### config.mk
export PLATFORM = ihp-sg13g2
export DESIGN_NAME = vector_load_unit
export DESIGN_NICKNAME = d
export VERILOG_FILES = /design/src/rtl/vector_load_unit.sv
export SDC_FILE = /design/constraint.sdc
export NUM_CORES = 1
export LEC_CHECK = 0
export ABC_AREA = 1
export BUFFER_PORTS_ARGS = -buffer_cell sg13g2_buf_2
export CAP_MARGIN = 0
export CORE_UTILIZATION = 58
export CTS_CLUSTER_SIZE = 8
export DETAILED_ROUTE_END_ITERATION = 8
export GPL_TIMING_DRIVEN = 0
export PLACE_DENSITY = 0.84
export SLEW_MARGIN = 10
export SYNTH_ARGS = -nofsm -noshare
export SYNTH_HDL_FRONTEND = slang
export SYNTH_SLANG_ARGS = --single-unit
### constraint.sdc
create_clock -name clk -period 12 [get_ports clk]
set_input_delay 1.8 -clock clk [delete_from_list [all_inputs] [get_ports clk]]
set_output_delay 1.8 -clock clk [all_outputs]
set_load 0.005 [all_outputs]
### src/rtl/vector_load_unit.sv
// vector_load_unit: reads vecSize elements from byte memory into a shadow buffer and commits them atomically to vect_out.
// Latency: start to done is vecSize+2 cycles, so one vector completes every vecSize+3 cycles.
// Backpressure: none; start is ignored while busy. Defining VLOAD_STRIDE_EN adds the stride port; without it lanes are contiguous.
module vector_load_unit #(
    parameter int regSize   = 8,
    parameter int vecSize   = 16,
    parameter int addrWidth = 16
) (
    input  logic                 clk,
    input  logic                 rst,
    input  logic                 start,
    input  logic [addrWidth-1:0] base_addr,
`ifdef VLOAD_STRIDE_EN
    input  logic [addrWidth-1:0] stride,
`endif
    output logic                 mem_rd_en,
    output logic [addrWidth-1:0] mem_addr,
    input  logic [regSize-1:0]   mem_rdata,
    output logic                 busy,
    output logic                 done,
    output logic [regSize-1:0]   vect_out [vecSize-1:0]
);
    localparam int CW = (vecSize > 1) ? $clog2(vecSize) : 1;
    localparam logic [CW-1:0] LAST = CW'(vecSize - 1);

    typedef enum logic [1:0] {IDLE, READ, DRAIN, DONE} state_t;

    state_t               state;
    state_t               state_nxt;
    logic [CW-1:0]        issue_cnt;
    logic [CW-1:0]        cap_cnt;
    logic                 rd_en_d;
    logic [addrWidth-1:0] addr_step;
    logic [regSize-1:0]   shadow [vecSize-1:0];

`ifdef VLOAD_STRIDE_EN
    logic [addrWidth-1:0] stride_q;
    assign addr_step = stride_q;
`else
    assign addr_step = addrWidth'(1);
`endif

    always_ff @(posedge clk or posedge rst) begin
        if (rst) state <= IDLE;
        else     state <= state_nxt;
    end

    always_comb begin
        state_nxt = state;
        case (state)
            IDLE:    if (start) state_nxt = READ;
            READ:    if (issue_cnt == LAST) state_nxt = DRAIN;
            DRAIN:   state_nxt = DONE;
            DONE:    state_nxt = IDLE;
            default: state_nxt = IDLE;
        endcase
    end

    assign busy = (state != IDLE);

    // Addresses accumulate by the step, so lane i lands on base + i*step modulo 2^addrWidth.
    always_ff @(posedge clk or posedge rst) begin
        if (rst) begin
            mem_rd_en <= 1'b0;
            mem_addr  <= '0;
            done      <= 1'b0;
            issue_cnt <= '0;
            cap_cnt   <= '0;
            rd_en_d   <= 1'b0;
`ifdef VLOAD_STRIDE_EN
            stride_q  <= '0;
`endif
            for (int k = 0; k < vecSize; k++) begin
                shadow[k]   <= '0;
                vect_out[k] <= '0;
            end
        end else begin
            done    <= 1'b0;
            rd_en_d <= mem_rd_en;
            if (rd_en_d) begin
                shadow[cap_cnt] <= mem_rdata;
                cap_cnt         <= cap_cnt + 1'b1;
            end
            case (state)
                IDLE: begin
                    if (start) begin
                        mem_rd_en <= 1'b1;
                        mem_addr  <= base_addr;
                        issue_cnt <= '0;
                        cap_cnt   <= '0;
`ifdef VLOAD_STRIDE_EN
                        stride_q  <= stride;
`endif
                    end
                end
                READ: begin
                    if (issue_cnt == LAST) begin
                        mem_rd_en <= 1'b0;
                    end else begin
                        issue_cnt <= issue_cnt + 1'b1;
                        mem_addr  <= mem_addr + addr_step;
                    end
                end
                DRAIN: begin
                    // The final lane arrives this cycle; merge it so the commit is whole.
                    for (int k = 0; k < vecSize; k++)
                        vect_out[k] <= (rd_en_d && (CW'(k) == cap_cnt)) ? mem_rdata : shadow[k];
                    done <= 1'b1;
                end
                default: ;
            endcase
        end
    end
endmodule

## Word level (Yosys, flattened, before mapping)

Cells that the tools add are included.

| storage, ports and cells | value |
|---|---|
| bits in registers | 285 |
| bits of input ports | 27 |
| word-level logic and storage cells | 125 |

| operators by class | value |
|---|---|
| add/subtract/negate cells | 3 |
| order comparisons | 2 |
| equal/unequal tests | 22 |
| multiplexer cells | 35 |
| reduce and logical (&&, ||, !) cells | 24 |

Operators by type and width:

| cell | count |
|---|---|
| two-way mux 8 bit | 17 |
| bitwise mux 128 bit | 1 |
| demux 8 bit (select 4 bit) | 1 |
| == test 4 bit (first input constant) | 8 |
| two-way mux 16 bit | 2 |
| case mux 16 bit (2 select lines) | 1 |
| two-way mux 4 bit | 5 |
| logical AND 1 bit | 17 |
| adder 16 x 1 -> 16 bit (second input constant) | 1 |
| == test 3 x 4 -> 1 bit (first input constant) | 4 |
| adder 4 x 1 -> 4 bit (second input constant) | 2 |
| == test 2 x 4 -> 1 bit (first input constant) | 2 |
| case mux 2 bit (4 select lines) | 1 |
| case mux 4 bit (2 select lines) | 1 |
| inequality test 2 bit (second input constant) | 3 |
| AND reduction 3 bit | 2 |
| < comparator 4 x 5 -> 1 bit (second input constant) | 1 |
| == test 1 x 4 -> 1 bit (first input constant) | 1 |
| == test 2 bit (second input constant) | 2 |
| == test 4 bit (second input constant) | 1 |
| >= comparator 4 x 1 -> 1 bit (second input constant) | 1 |
| zero test 4 bit | 1 |
| two-way mux 2 bit | 2 |
| nonzero test 2 bit | 2 |
| other kinds (5) | 7 |

## Longest topological paths before layout

Gate-level depths: netlist (run 1).

| depth | value |
|---|---|
| depth after elaboration | 5 |
| gate-level depth with buffers | 11 |

## Worst setup path before layout (run 1)

No wires, ideal clock.

| timing | value |
|---|---|
| path type | in2reg |
| start | input start |
| end | register mem_addr[12] |
| arrival time | 2.505 ns |
| required time | 11.870 ns |
| setup slack | 9.365 ns |
| cell stages on the path | 7 |
| path buffers | 1 |
| path through | nor2b_1 nor2_1 buf_1 inv_1 o21ai_1 a21o_1 o21ai_1 |

| on the way | value |
|---|---|
| word-level cells in the longest chain between the ends | 2 |

Ends and longest elaborated chain:

| element | RTL line | text |
|---|---|---|
| start, declared | 11 | `input logic start,` |
| inequality test 2 bit (no line) | n/a |  |
| AND reduction 3 bit (no line) | n/a |  |
| end signal, assigned | 88 | `mem_addr <= base_addr;` |
| end signal, assigned | 101 | `mem_addr <= mem_addr + addr_step;` |
| end, declared | 17 | `output logic [addrWidth-1:0] mem_addr,` |

Every way passes these cells.
A chain may end at the register's enable or synchronous reset.

==> results.yml, run 1 <==
setup_path:
  worst_setup_path_end_kind: "asynchronous set/reset pin"
  start_kind: "primary input"
  cp_max_fo: 8
  ff2ff_path_depth: 8
  criticalPathCategory: "in -> async"
  cp.required_ps: 12120
  regToRegSetupSlack_ps: 10230
  critPathArrivalTime_ps: 2990
drt:
  antenna_left: 0
  vias: 7696
  routed_wl_um: 39820
  drt_iter0_drc: 434
  wl_per_cell_um: 32.77
  route.detailed.drc: 0
  viasPerCell: 6.334
  dr.pass1.iters: 4
worst_hold_path:
  hold_class: "reg -> reg"
  holdPathStages: 0
floorplan:
  fp-row-count: 48
  initial_core_util: 0.5971
  die_w_um: 221.5
  die_h_um: 221.5
  coreArea_sq_um: 33790
  taps: 0
  ios: 174
  die-area_sq_um: 49070
pwr:
  power_density_nw_per_um2: 143.6
  vdd_ir_drop_max_mv: 1.412
  p_leak_nw: 790.9
  power_mw: 3.516
global_routing:
  grt_pass1_vias: 8262
  grt_max_degree: 9
  track_usage: 0.1073
  grt_pass1_wl_um: 60320
  grt_antenna_before_repair: 0
  overflow: 0
synth:
  synth_comb_area_leader: "multiplexers"
  synth_xor_area_frac: 0.001439
  mappedNetlistNets: 925
  yosysSeqAreaShare: 0.6919
  synth-simple-area-share: 0.08021
  synthMuxAreaShare: 0.1151
  synth_compound_area_frac: 0.07983
  yosysWarnings: 1
  syn-instance-count: 898
  synth_area_sq_um: 20180
  synthDistinctLibCells: 24
  synth.ff_latch_count: 285
  syn_avg_cell_area_sq_um: 22.47
finish:
  drive_above_1_share: 0.1918
  diodes: 0
  stdcell_count: 1215
  finish.utilization: 0.7244
  n_fill_cell: 1336
  layout-area-overhead-vs-synth_pct: 21.32
  nets: 1239
  multi_input_area_sq_um: 5581
  regArea_sq_um: 13960
timing:
  worstMarginPinSlew_ps: 361.8
  max_freq_mhz: 348.2
  drv_fanout: 0
  fin_setup_tns_ps: 0
  rsz0062_at_grt: "false"
  hold_viol_final: 0
  clock_skew_ps: 10.41
  setup_viol_count_final: 0
  finalMaxSlewViolations: 0
  fin_crit_ps: 2872
  finalCritPeriodShare: 0.2393
  slew_headroom: 0.8557
clock_tree:
  postCtsSetupBuffers: 0
  root_buffer: "buf_8"
  hold_buffers: 0
  insertion_delay_ps: 310
  cts_buffers: 45
  cts_tree: "done"
  clk_pin_slew_worst_paths_ps: 20
  clockBufferDepth: 3
  cts_resized: 0
  cts_max_level: 3
  clock_sinks: 285
placement:
  detailed_place_hpwl_um: 29940
  io_buffer_count: 173
  gp_congestion: 0.5748
  placed_cells: 1165
outcome:
  status: "finished, final reports clean"
job:
  maxCapViolCount: 0
critical path, stage by stage:
cell   delay [ps]
buf_2          60
inv_1         120
buf_1         220
buf_1         270
buf_1         260
buf_1         260
report_power, final:
part	internal (mW)	total, mW	switching (mW)
Combinational	0.320	0.685	0.365
Sequential	1.89	2.02	0.127
Clock	0.543	0.811	0.267
Total	2.76	3.52	0.759
layout by cell type, fill, tap and decap left out, drive strengths merged, types with 4 or more instances in the layout:
cell and n:
nor2 58, inv 49, nand3 4, buf 363, nand2 134, nor3 9, o21ai 115, dfrbpq 285
a22oi 9, a21oi 49, mux2 128
layer usage:
metal,vias up,global-route usage,wire length (um)
Metal1,3887,-,-
Metal2,3648,0.2569,20770
Metal3,161,0.1760,17960
Metal4,0,0.004111,1097
Metal5,-,0,0
cell type report:
class                           count  area share
Multi-Input combinational cell    518      0.2280
Sequential cell                   285      0.5703
Clock buffer                       50     0.08375
Buffer                             46     0.01497
Inverter                           49     0.01097
Timing Repair Buffer              267     0.09198
flip-flops by register name, summed over array words and instances, names as in the netlist:
signal     cells
vect_out     128
issue_cnt      4
cap_cnt        4
done           1
shadow       128
mem_addr      16
rd_en_d        1
state          2
mem_rd_en      1
final timing paths:
kind,from,end
worst max-delay path,rst,vect_out[27]$_DFFE_PP0P_
worst min-delay path,mem_rd_en$_DFFE_PP0P_,rd_en_d$_DFF_PP0_
worst max register to register,cap_cnt[0]$_DFF_PP0_,vect_out[121]$_DFFE_PP0P_
worst min register to register,mem_rd_en$_DFFE_PP0P_,rd_en_d$_DFF_PP0_
max in group clk,start,mem_addr[12]$_DFFE_PP0P_
min in group asynchronous,rst,vect_out[54]$_DFFE_PP0P_
synthesized netlist by cell type (all sizes together):
master  count  area [sq um]
a21o        2         25.40
a21oi      49         444.5
a22oi       9         97.64
and2        1         9.072
buf        46         366.5
dfrbpq    285         13960
inv        49         268.5
mux2      128          2322
nand2     134         979.8
nand2b      1         9.072
nand3       4         36.29
nand4       3         32.66
nor2       58         420.9
nor2b       3         27.22
nor3        9         103.4
o21ai     115          1043
xnor2       1         14.52
xor2        1         14.52
per-stage QoR:
| step | hold WS, ps | area, sq um | setup slack, ps |
|---|---|---|---|
| 3_5_place_dp | 221.7 | 22430 | 8813 |
| 2_1_floorplan | 209.8 | 20180 | 5183 |
| 3_3_place_gp | 214.7 | 21750 | 3629 |
| 4_1_cts | 228.9 | 24480 | 9103 |
| 5_1_grt | 239.1 | 24480 | 9026 |
| 6_report | 227.1 | 24480 | 9128 |
kinds of logic after synthesis:
kind of cell	after synthesis
AO/OA/AOI/OAI	175
XOR/XNOR	2
buffers and inverters	95
flip-flops	285
multiplexers	128
AND/OR/NAND/NOR	213
Note: power is estimated with default switching activity, not from simulation.
==> inputs of run 2 (changes only) <==
CORE_UTILIZATION = 56   (was 58)
PLACE_DENSITY = 0.82   (was 0.84)
clock period = 2.92 ns   (was 12 ns; I/O delays follow)
==> run 2 against run 1 <==
Effect of this change: die area increased by 3.0%; hold slack better by 6.4 ps; combinational power grew to 4.1 times the previous value; first-iteration DRC count shrank 12%; global-route usage down 0.14 points; cell count is 0.16% higher; critical path depth increased by 5; core utilization shrank 2.5 points; sequential power increased to 4.1 times the previous value; total power grew to 4.1 times the previous value; routed wire length increased by 1.4%; largest cell class unchanged; largest power group unchanged.
==> results.yml, run 2 (same netlist as run 1, synthesis figures left out) <==
timing:
  finalMaxSlewViolations: 0
  hold_viol_final: 0
  finalCritPeriodShare: 0.6044
  drv_fanout: 0
  rsz0062_at_grt: "false"
  max_freq_mhz: 566.6
  fin_setup_tns_ps: 0
  setup_viol_count_final: 0
  worstMarginPinSlew_ps: 370.3
  slew_headroom: 0.8523
  fin_hold_ws_ps: 233.5
  fin_crit_ps: 1765
  clock_skew_ps: 5.869
setup_path:
  crit_end: "mem_addr[15]$_DFFE_PP0P_"
  cp_cell_sequence: "nand2_2 -> nor3_2 -> nand4_1 -> nor3_2 -> nand4_1 -> nor3_2 -> nand2_1 -> nand2_1 -> nand3_1 -> nand2_1 -> nand2_2"
  crit_path_start: "mem_addr[0]$_DFFE_PP0P_"
  regToRegSetupSlack_ps: 1160
  worst-path-buf-inv: 0
  crit_family: "simple AND/OR/NAND/NOR gates"
  criticalPathCategory: "reg -> reg"
  cpMaxStageDelayCell: "nand4_1"
  critPathArrivalTime_ps: 1950
  max_stage_delay_ps: 300
  cp.depth: 11
  worst_setup_path_end_kind: "register"
  r2r-end: "mem_addr[15]$_DFFE_PP0P_"
  cp_max_fo: 4
  cp.required_ps: 3100
  regToRegStartpoint: "mem_addr[0]$_DFFE_PP0P_"
  ff2ff_path_depth: 11
  start_kind: "register"
clock_tree:
  clock_sinks: 285
  clk_pin_slew_worst_paths_ps: 20
  root_buffer: "buf_8"
  cts_buffers: 45
  insertion_delay_ps: 300
  hold_buffers: 0
  cts_max_level: 3
  cts_tree: "done"
  cts_resized: 0
  clockBufferDepth: 3
  postCtsSetupBuffers: 0
job:
  maxCapViolCount: 0
global_routing:
  track_usage: 0.1059
  grt_pass1_wl_um: 61980
  overflow: 0
  grt_antenna_before_repair: 0
  grt_max_degree: 9
  grt_pass1_vias: 8274
drt:
  viasPerCell: 6.285
  drt_iter0_drc: 382
  wl_per_cell_um: 33.19
  vias: 7649
  route.detailed.drc: 0
  antenna_left: 0
  routed_wl_um: 40390
  dr.pass1.iters: 4
pwr:
  pwr-share-comb: 0.194
  power.internal_mw: 11.33
  p_leak_nw: 854.6
  p_sw_mw: 3.135
  vdd_ir_drop_max_mv: 8.338
  switching_share: 0.2168
  seq_power_share: 0.574
  power_mw: 14.46
  power_density_nw_per_um2: 590.3
  clkPwrFrac: 0.232
finish:
  n_fill_cell: 1480
  drive_above_1_share: 0.1923
  nets: 1241
  largestRegisters: "shadow: 128 flops, vect_out: 128 flops, mem_addr: 16 flops"
  diodes: 0
  mostFrequentLayoutCell: "dfrbpq_1"
  layout-area-overhead-vs-synth_pct: 21.42
  finish.utilization: 0.6994
  final_cell_mix: "dfrbpq_1, buf_2, buf_1"
  stdcell_count: 1217
floorplan:
  coreArea_sq_um: 35030
  fp-row-count: 49
  die-area_sq_um: 50540
  taps: 0
  die_w_um: 224.8
  die_h_um: 224.8
  ios: 174
  initial_core_util: 0.5760
placement:
  placed_cells: 1167
  detailed_place_hpwl_um: 30150
  io_buffer_count: 173
  gp_congestion: 0.5702
worst_hold_path:
  hold_class: "reg -> reg"
outcome:
  status: "finished, final reports clean"
-- run 2: changes by cell type in the layout (fill, tap and decap cells not counted), sizes merged --
cell | before | now
buf | 363 | 365
-- run 2: worst min path at each step --
stage                           from           endpoint  slack [ps]  depth (start not counted)
6_report       mem_rd_en$_DFFE_PP0P_  rd_en_d$_DFF_PP0_         230                          0
4_1_cts        mem_rd_en$_DFFE_PP0P_  rd_en_d$_DFF_PP0_         240                          0
3_5_place_dp   mem_rd_en$_DFFE_PP0P_  rd_en_d$_DFF_PP0_         230                          0
2_1_floorplan  mem_rd_en$_DFFE_PP0P_  rd_en_d$_DFF_PP0_         210                          0
3_3_place_gp   mem_rd_en$_DFFE_PP0P_  rd_en_d$_DFF_PP0_         220                          0
5_1_grt        mem_rd_en$_DFFE_PP0P_  rd_en_d$_DFF_PP0_         250                          0
-- run 2: area by class of cell --
class | instances | area (sq um) | share of cell area
flip-flops and latches | 285 | 13960 | 0.5699
repair buffers | 269 | 2266 | 0.09250
multi-input cells | 518 | 5581 | 0.2278
clock buffers | 50 | 2050 | 0.08369
inverters | 49 | 274.0 | 0.01118
plain buffers | 46 | 366.5 | 0.01496
-- run 2: per-stage QoR --
stage               setup slack, ps  cell area, sq um
global route                  926.8             24500
finish                         1155             24500
floorplan                      1028             20180
global placement              418.7             21750
detailed placement             1110             22450
CTS                            1192             24500
-- run 2: layer usage --
layer / wire length (um) / GRT usage / vias up
Metal4: 905 / 0.0001730 / 2
Metal3: 18720 / 0.1750 / 136
Metal2: 20760 / 0.2567 / 3615
Metal1: - / - / 3896
Metal5: 7 / 0 / -
-- run 2: power groups by stage --
stage	clock network (mW)	registers, mW	logic [mW]
after detailed placement	0	8.34	2.80
after CTS	3.36	8.31	2.83
after global routing	3.50	8.44	3.15
final	3.35	8.30	2.81
after global placement	0	8.32	2.61
after floorplan	0	8.22	1.52
==> inputs of run 3 (changes only) <==
ABC_AREA = 0   (was 1)
PLACE_DENSITY = 0.81   (was 0.82)
clock period = 1.63 ns   (was 2.92 ns; I/O delays follow)
==> run 3 against run 2 <==
Effect of this change: setup slack worse by 1000 ps; synthesized cell count decreased by 13%; sequential power grew 75%; critical path depth shrank 4; total power is 76% higher; register-to-register slack lost 1000 ps; via count is 8.7% lower; count of clock-buffer cells in the layout stayed put; first-iteration DRC count is 5.5% higher; core utilization decreased by 1.3 points.
==> results.yml, run 3 <==
pwr:
  pwr-share-comb: 0.197
  clkPwrFrac: 0.234
  power.internal_mw: 20.37
  switching_share: 0.1988
  seq_power_share: 0.569
  vdd_ir_drop_max_mv: 12.41
  p_sw_mw: 5.054
  power_density_nw_per_um2: 1018
  p_leak_nw: 928.9
  power_mw: 25.42
global_routing:
  grt_pass1_wl_um: 57840
  overflow: 0
  grt_pass1_vias: 7646
  grt_antenna_before_repair: 0
  track_usage: 0.09806
  grt_max_degree: 9
placement:
  detailed_place_hpwl_um: 28400
  placed_area_sq_um: 22920
  placed_cells: 1025
  dp_slack_ps: -128.3
  io_buffer_count: 165
  gp_congestion: 0.5467
setup_path:
  worst-path-buf-inv: 5
  ff2ff_path_depth: 7
  cp.depth: 7
  max_stage_delay_ps: 240
  crit_family: "buffers and inverters"
  cp_max_fo: 8
  crit_top_cell: "buf_2"
  cp_cell_sequence: "nor2b_1 -> buf_2 -> buf_2 -> buf_2 -> buf_1 -> buf_1 -> mux2_1"
  cp.required_ps: 1810
  critPathArrivalTime_ps: 1660
  criticalPathCategory: "reg -> reg"
  cpMaxStageDelayCell: "buf_1"
  worst_setup_path_end_kind: "register"
  start_kind: "register"
finish:
  stdcell_count: 1075
  drive_above_1_share: 0.2372
  finish.utilization: 0.6867
  post-route-cell-area_sq_um: 24980
  nets: 1099
  mostFrequentLayoutCell: "dfrbpq_1"
  layout-area-overhead-vs-synth_pct: 19.99
  largestRegisters: "shadow: 128 flops, vect_out: 128 flops, mem_addr: 16 flops"
  final_cell_mix: "dfrbpq_1, mux2_1, buf_2"
  diodes: 0
clock_tree:
  root_buffer: "buf_8"
  clockBufferDepth: 3
  hold_buffers: 0
  cts_tree: "done"
  cts_buffers: 45
  cts_max_level: 3
  insertion_delay_ps: 300
  clock_sinks: 285
  clk_pin_slew_worst_paths_ps: 30
timing:
  setup_ws_ps: 151.5
  hold_viol_final: 0
  finalCritPeriodShare: 0.9070
  max_freq_mhz: 676.4
  fin_crit_ps: 1478
  fin_setup_tns_ps: 0
  rsz0062_at_grt: "false"
  worstMarginPinSlew_ps: 309.2
  fin_hold_ws_ps: 153.4
  slew_headroom: 0.8767
  setup_viol_count_final: 0
  finalMaxSlewViolations: 0
  drv_fanout: 0
  clock_skew_ps: 5.354
floorplan:
  taps: 0
  die-area_sq_um: 51900
  initial_core_util: 0.5723
  coreArea_sq_um: 36380
  fp-row-count: 50
  die_h_um: 227.8
  die_w_um: 227.8
  ios: 174
drt:
  wl_per_cell_um: 35.91
  antenna_left: 0
  viasPerCell: 6.499
  drt_iter0_drc: 403
  routed_wl_um: 38610
  route.detailed.drc: 0
  dr.pass1.iters: 4
  vias: 6986
synth:
  syn-instance-count: 778
  synthTopCellsByCount: "dfrbpq_1, mux2_1, buf_1"
  synth_most_common_cell: "dfrbpq_1"
  yosysWarnings: 1
  syn_avg_cell_area_sq_um: 26.76
  synth_top_cells_by_area: "dfrbpq_1, mux2_1, buf_1"
  ys.flop_type: "dfrbpq_1"
  yosys.area.top_type: "dfrbpq_1"
  synthDistinctLibCells: 29
  synth.ff_latch_count: 285
  yosysSeqAreaShare: 0.6706
  synth_area_sq_um: 20820
  mappedNetlistNets: 805
  synth_top_area_share: 0.6706
job:
  maxCapViolCount: 0
worst_hold_path:
  holdPathStages: 3
  hold_class: "in -> reg"
outcome:
  status: "finished, final reports clean"
-- run 3: changes by cell type after synthesis, moves of 6 or more --
cell	previous run	this run
a21o_1	2	10
a21oi_1	49	8
and2_1	1	7
buf_1	42	35
buf_2	1	26
inv_1	48	16
mux2_1	128	258
nand2_1	132	11
nand2b_1	1	11
nand4_1	3	12
nor2_1	58	22
o21ai_1	115	19
-- run 3: path summary, 6_finish.rpt --
kind                                  startpoint  slack, ps                        end
hold reg to reg            mem_rd_en$_DFFE_PP0P_        220          rd_en_d$_DFF_PP0_
setup reg to reg            state[1]$_DFFE_PP0P_        150  vect_out[126]$_DFFE_PP0P_
max in group asynchronous                    rst        510  vect_out[113]$_DFFE_PP0P_
setup / recovery            state[1]$_DFFE_PP0P_        150  vect_out[126]$_DFFE_PP0P_
hold / removal                      base_addr[3]        150    mem_addr[3]$_DFFE_PP0P_
min in group asynchronous                    rst        450   vect_out[37]$_DFFE_PP0P_
-- run 3: final cells by class --
type,instances,area (sq um)
Sequential cell,285,13960
Fill cell,1493,11400
Multi-Input combinational cell,410,6167
Timing Repair Buffer,247,2099
Clock buffer,50,2050
Buffer,67,604.2
Inverter,16,99.79
-- run 3: power groups by stage --
stage                     registers, mW  logic (mW)  clock network (mW)
after detailed placement           14.5        4.99                   0
after CTS                          14.5        5.06                6.00
final                              14.5        5.00                5.96
after global placement             14.5        4.78                   0
after floorplan                    14.3        3.01                   0
after global routing               14.7        5.47                6.22
-- run 3: metal layers --
| layer | GRT usage | up-vias | routed length (um) |
|---|---|---|---|
| Metal1 | - | 3559 | - |
| Metal2 | 0.2403 | 3322 | 20260 |
| Metal3 | 0.1597 | 105 | 17760 |
| Metal4 | 0 | 0 | 589 |
| Metal5 | 0 | - | 0 |
-- run 3: timing repair --
action / in CTS / in global routing
resized for setup: 4 / 0
endpoints found under the setup margin: 25 / 0
setup buffers: 0 / 0
-- run 3: worst min-delay path: cells and delay by family --
family | cells | cell delay (ps)
compound gates | 2 | 120
buf+inv | 1 | 60
-- run 3: logic make-up after synthesis --
| kind of cell | count (synthesis) | synth area share |
|---|---|---|
| buffers and inverters | 83 | 0.03320 |
| flip-flops | 285 | 0.6706 |
| AO/OA/AOI/OAI | 54 | 0.02743 |
| multiplexers | 258 | 0.2248 |
| AND/OR/NAND/NOR | 97 | 0.04323 |
| XOR/XNOR | 1 | 0.0006972 |
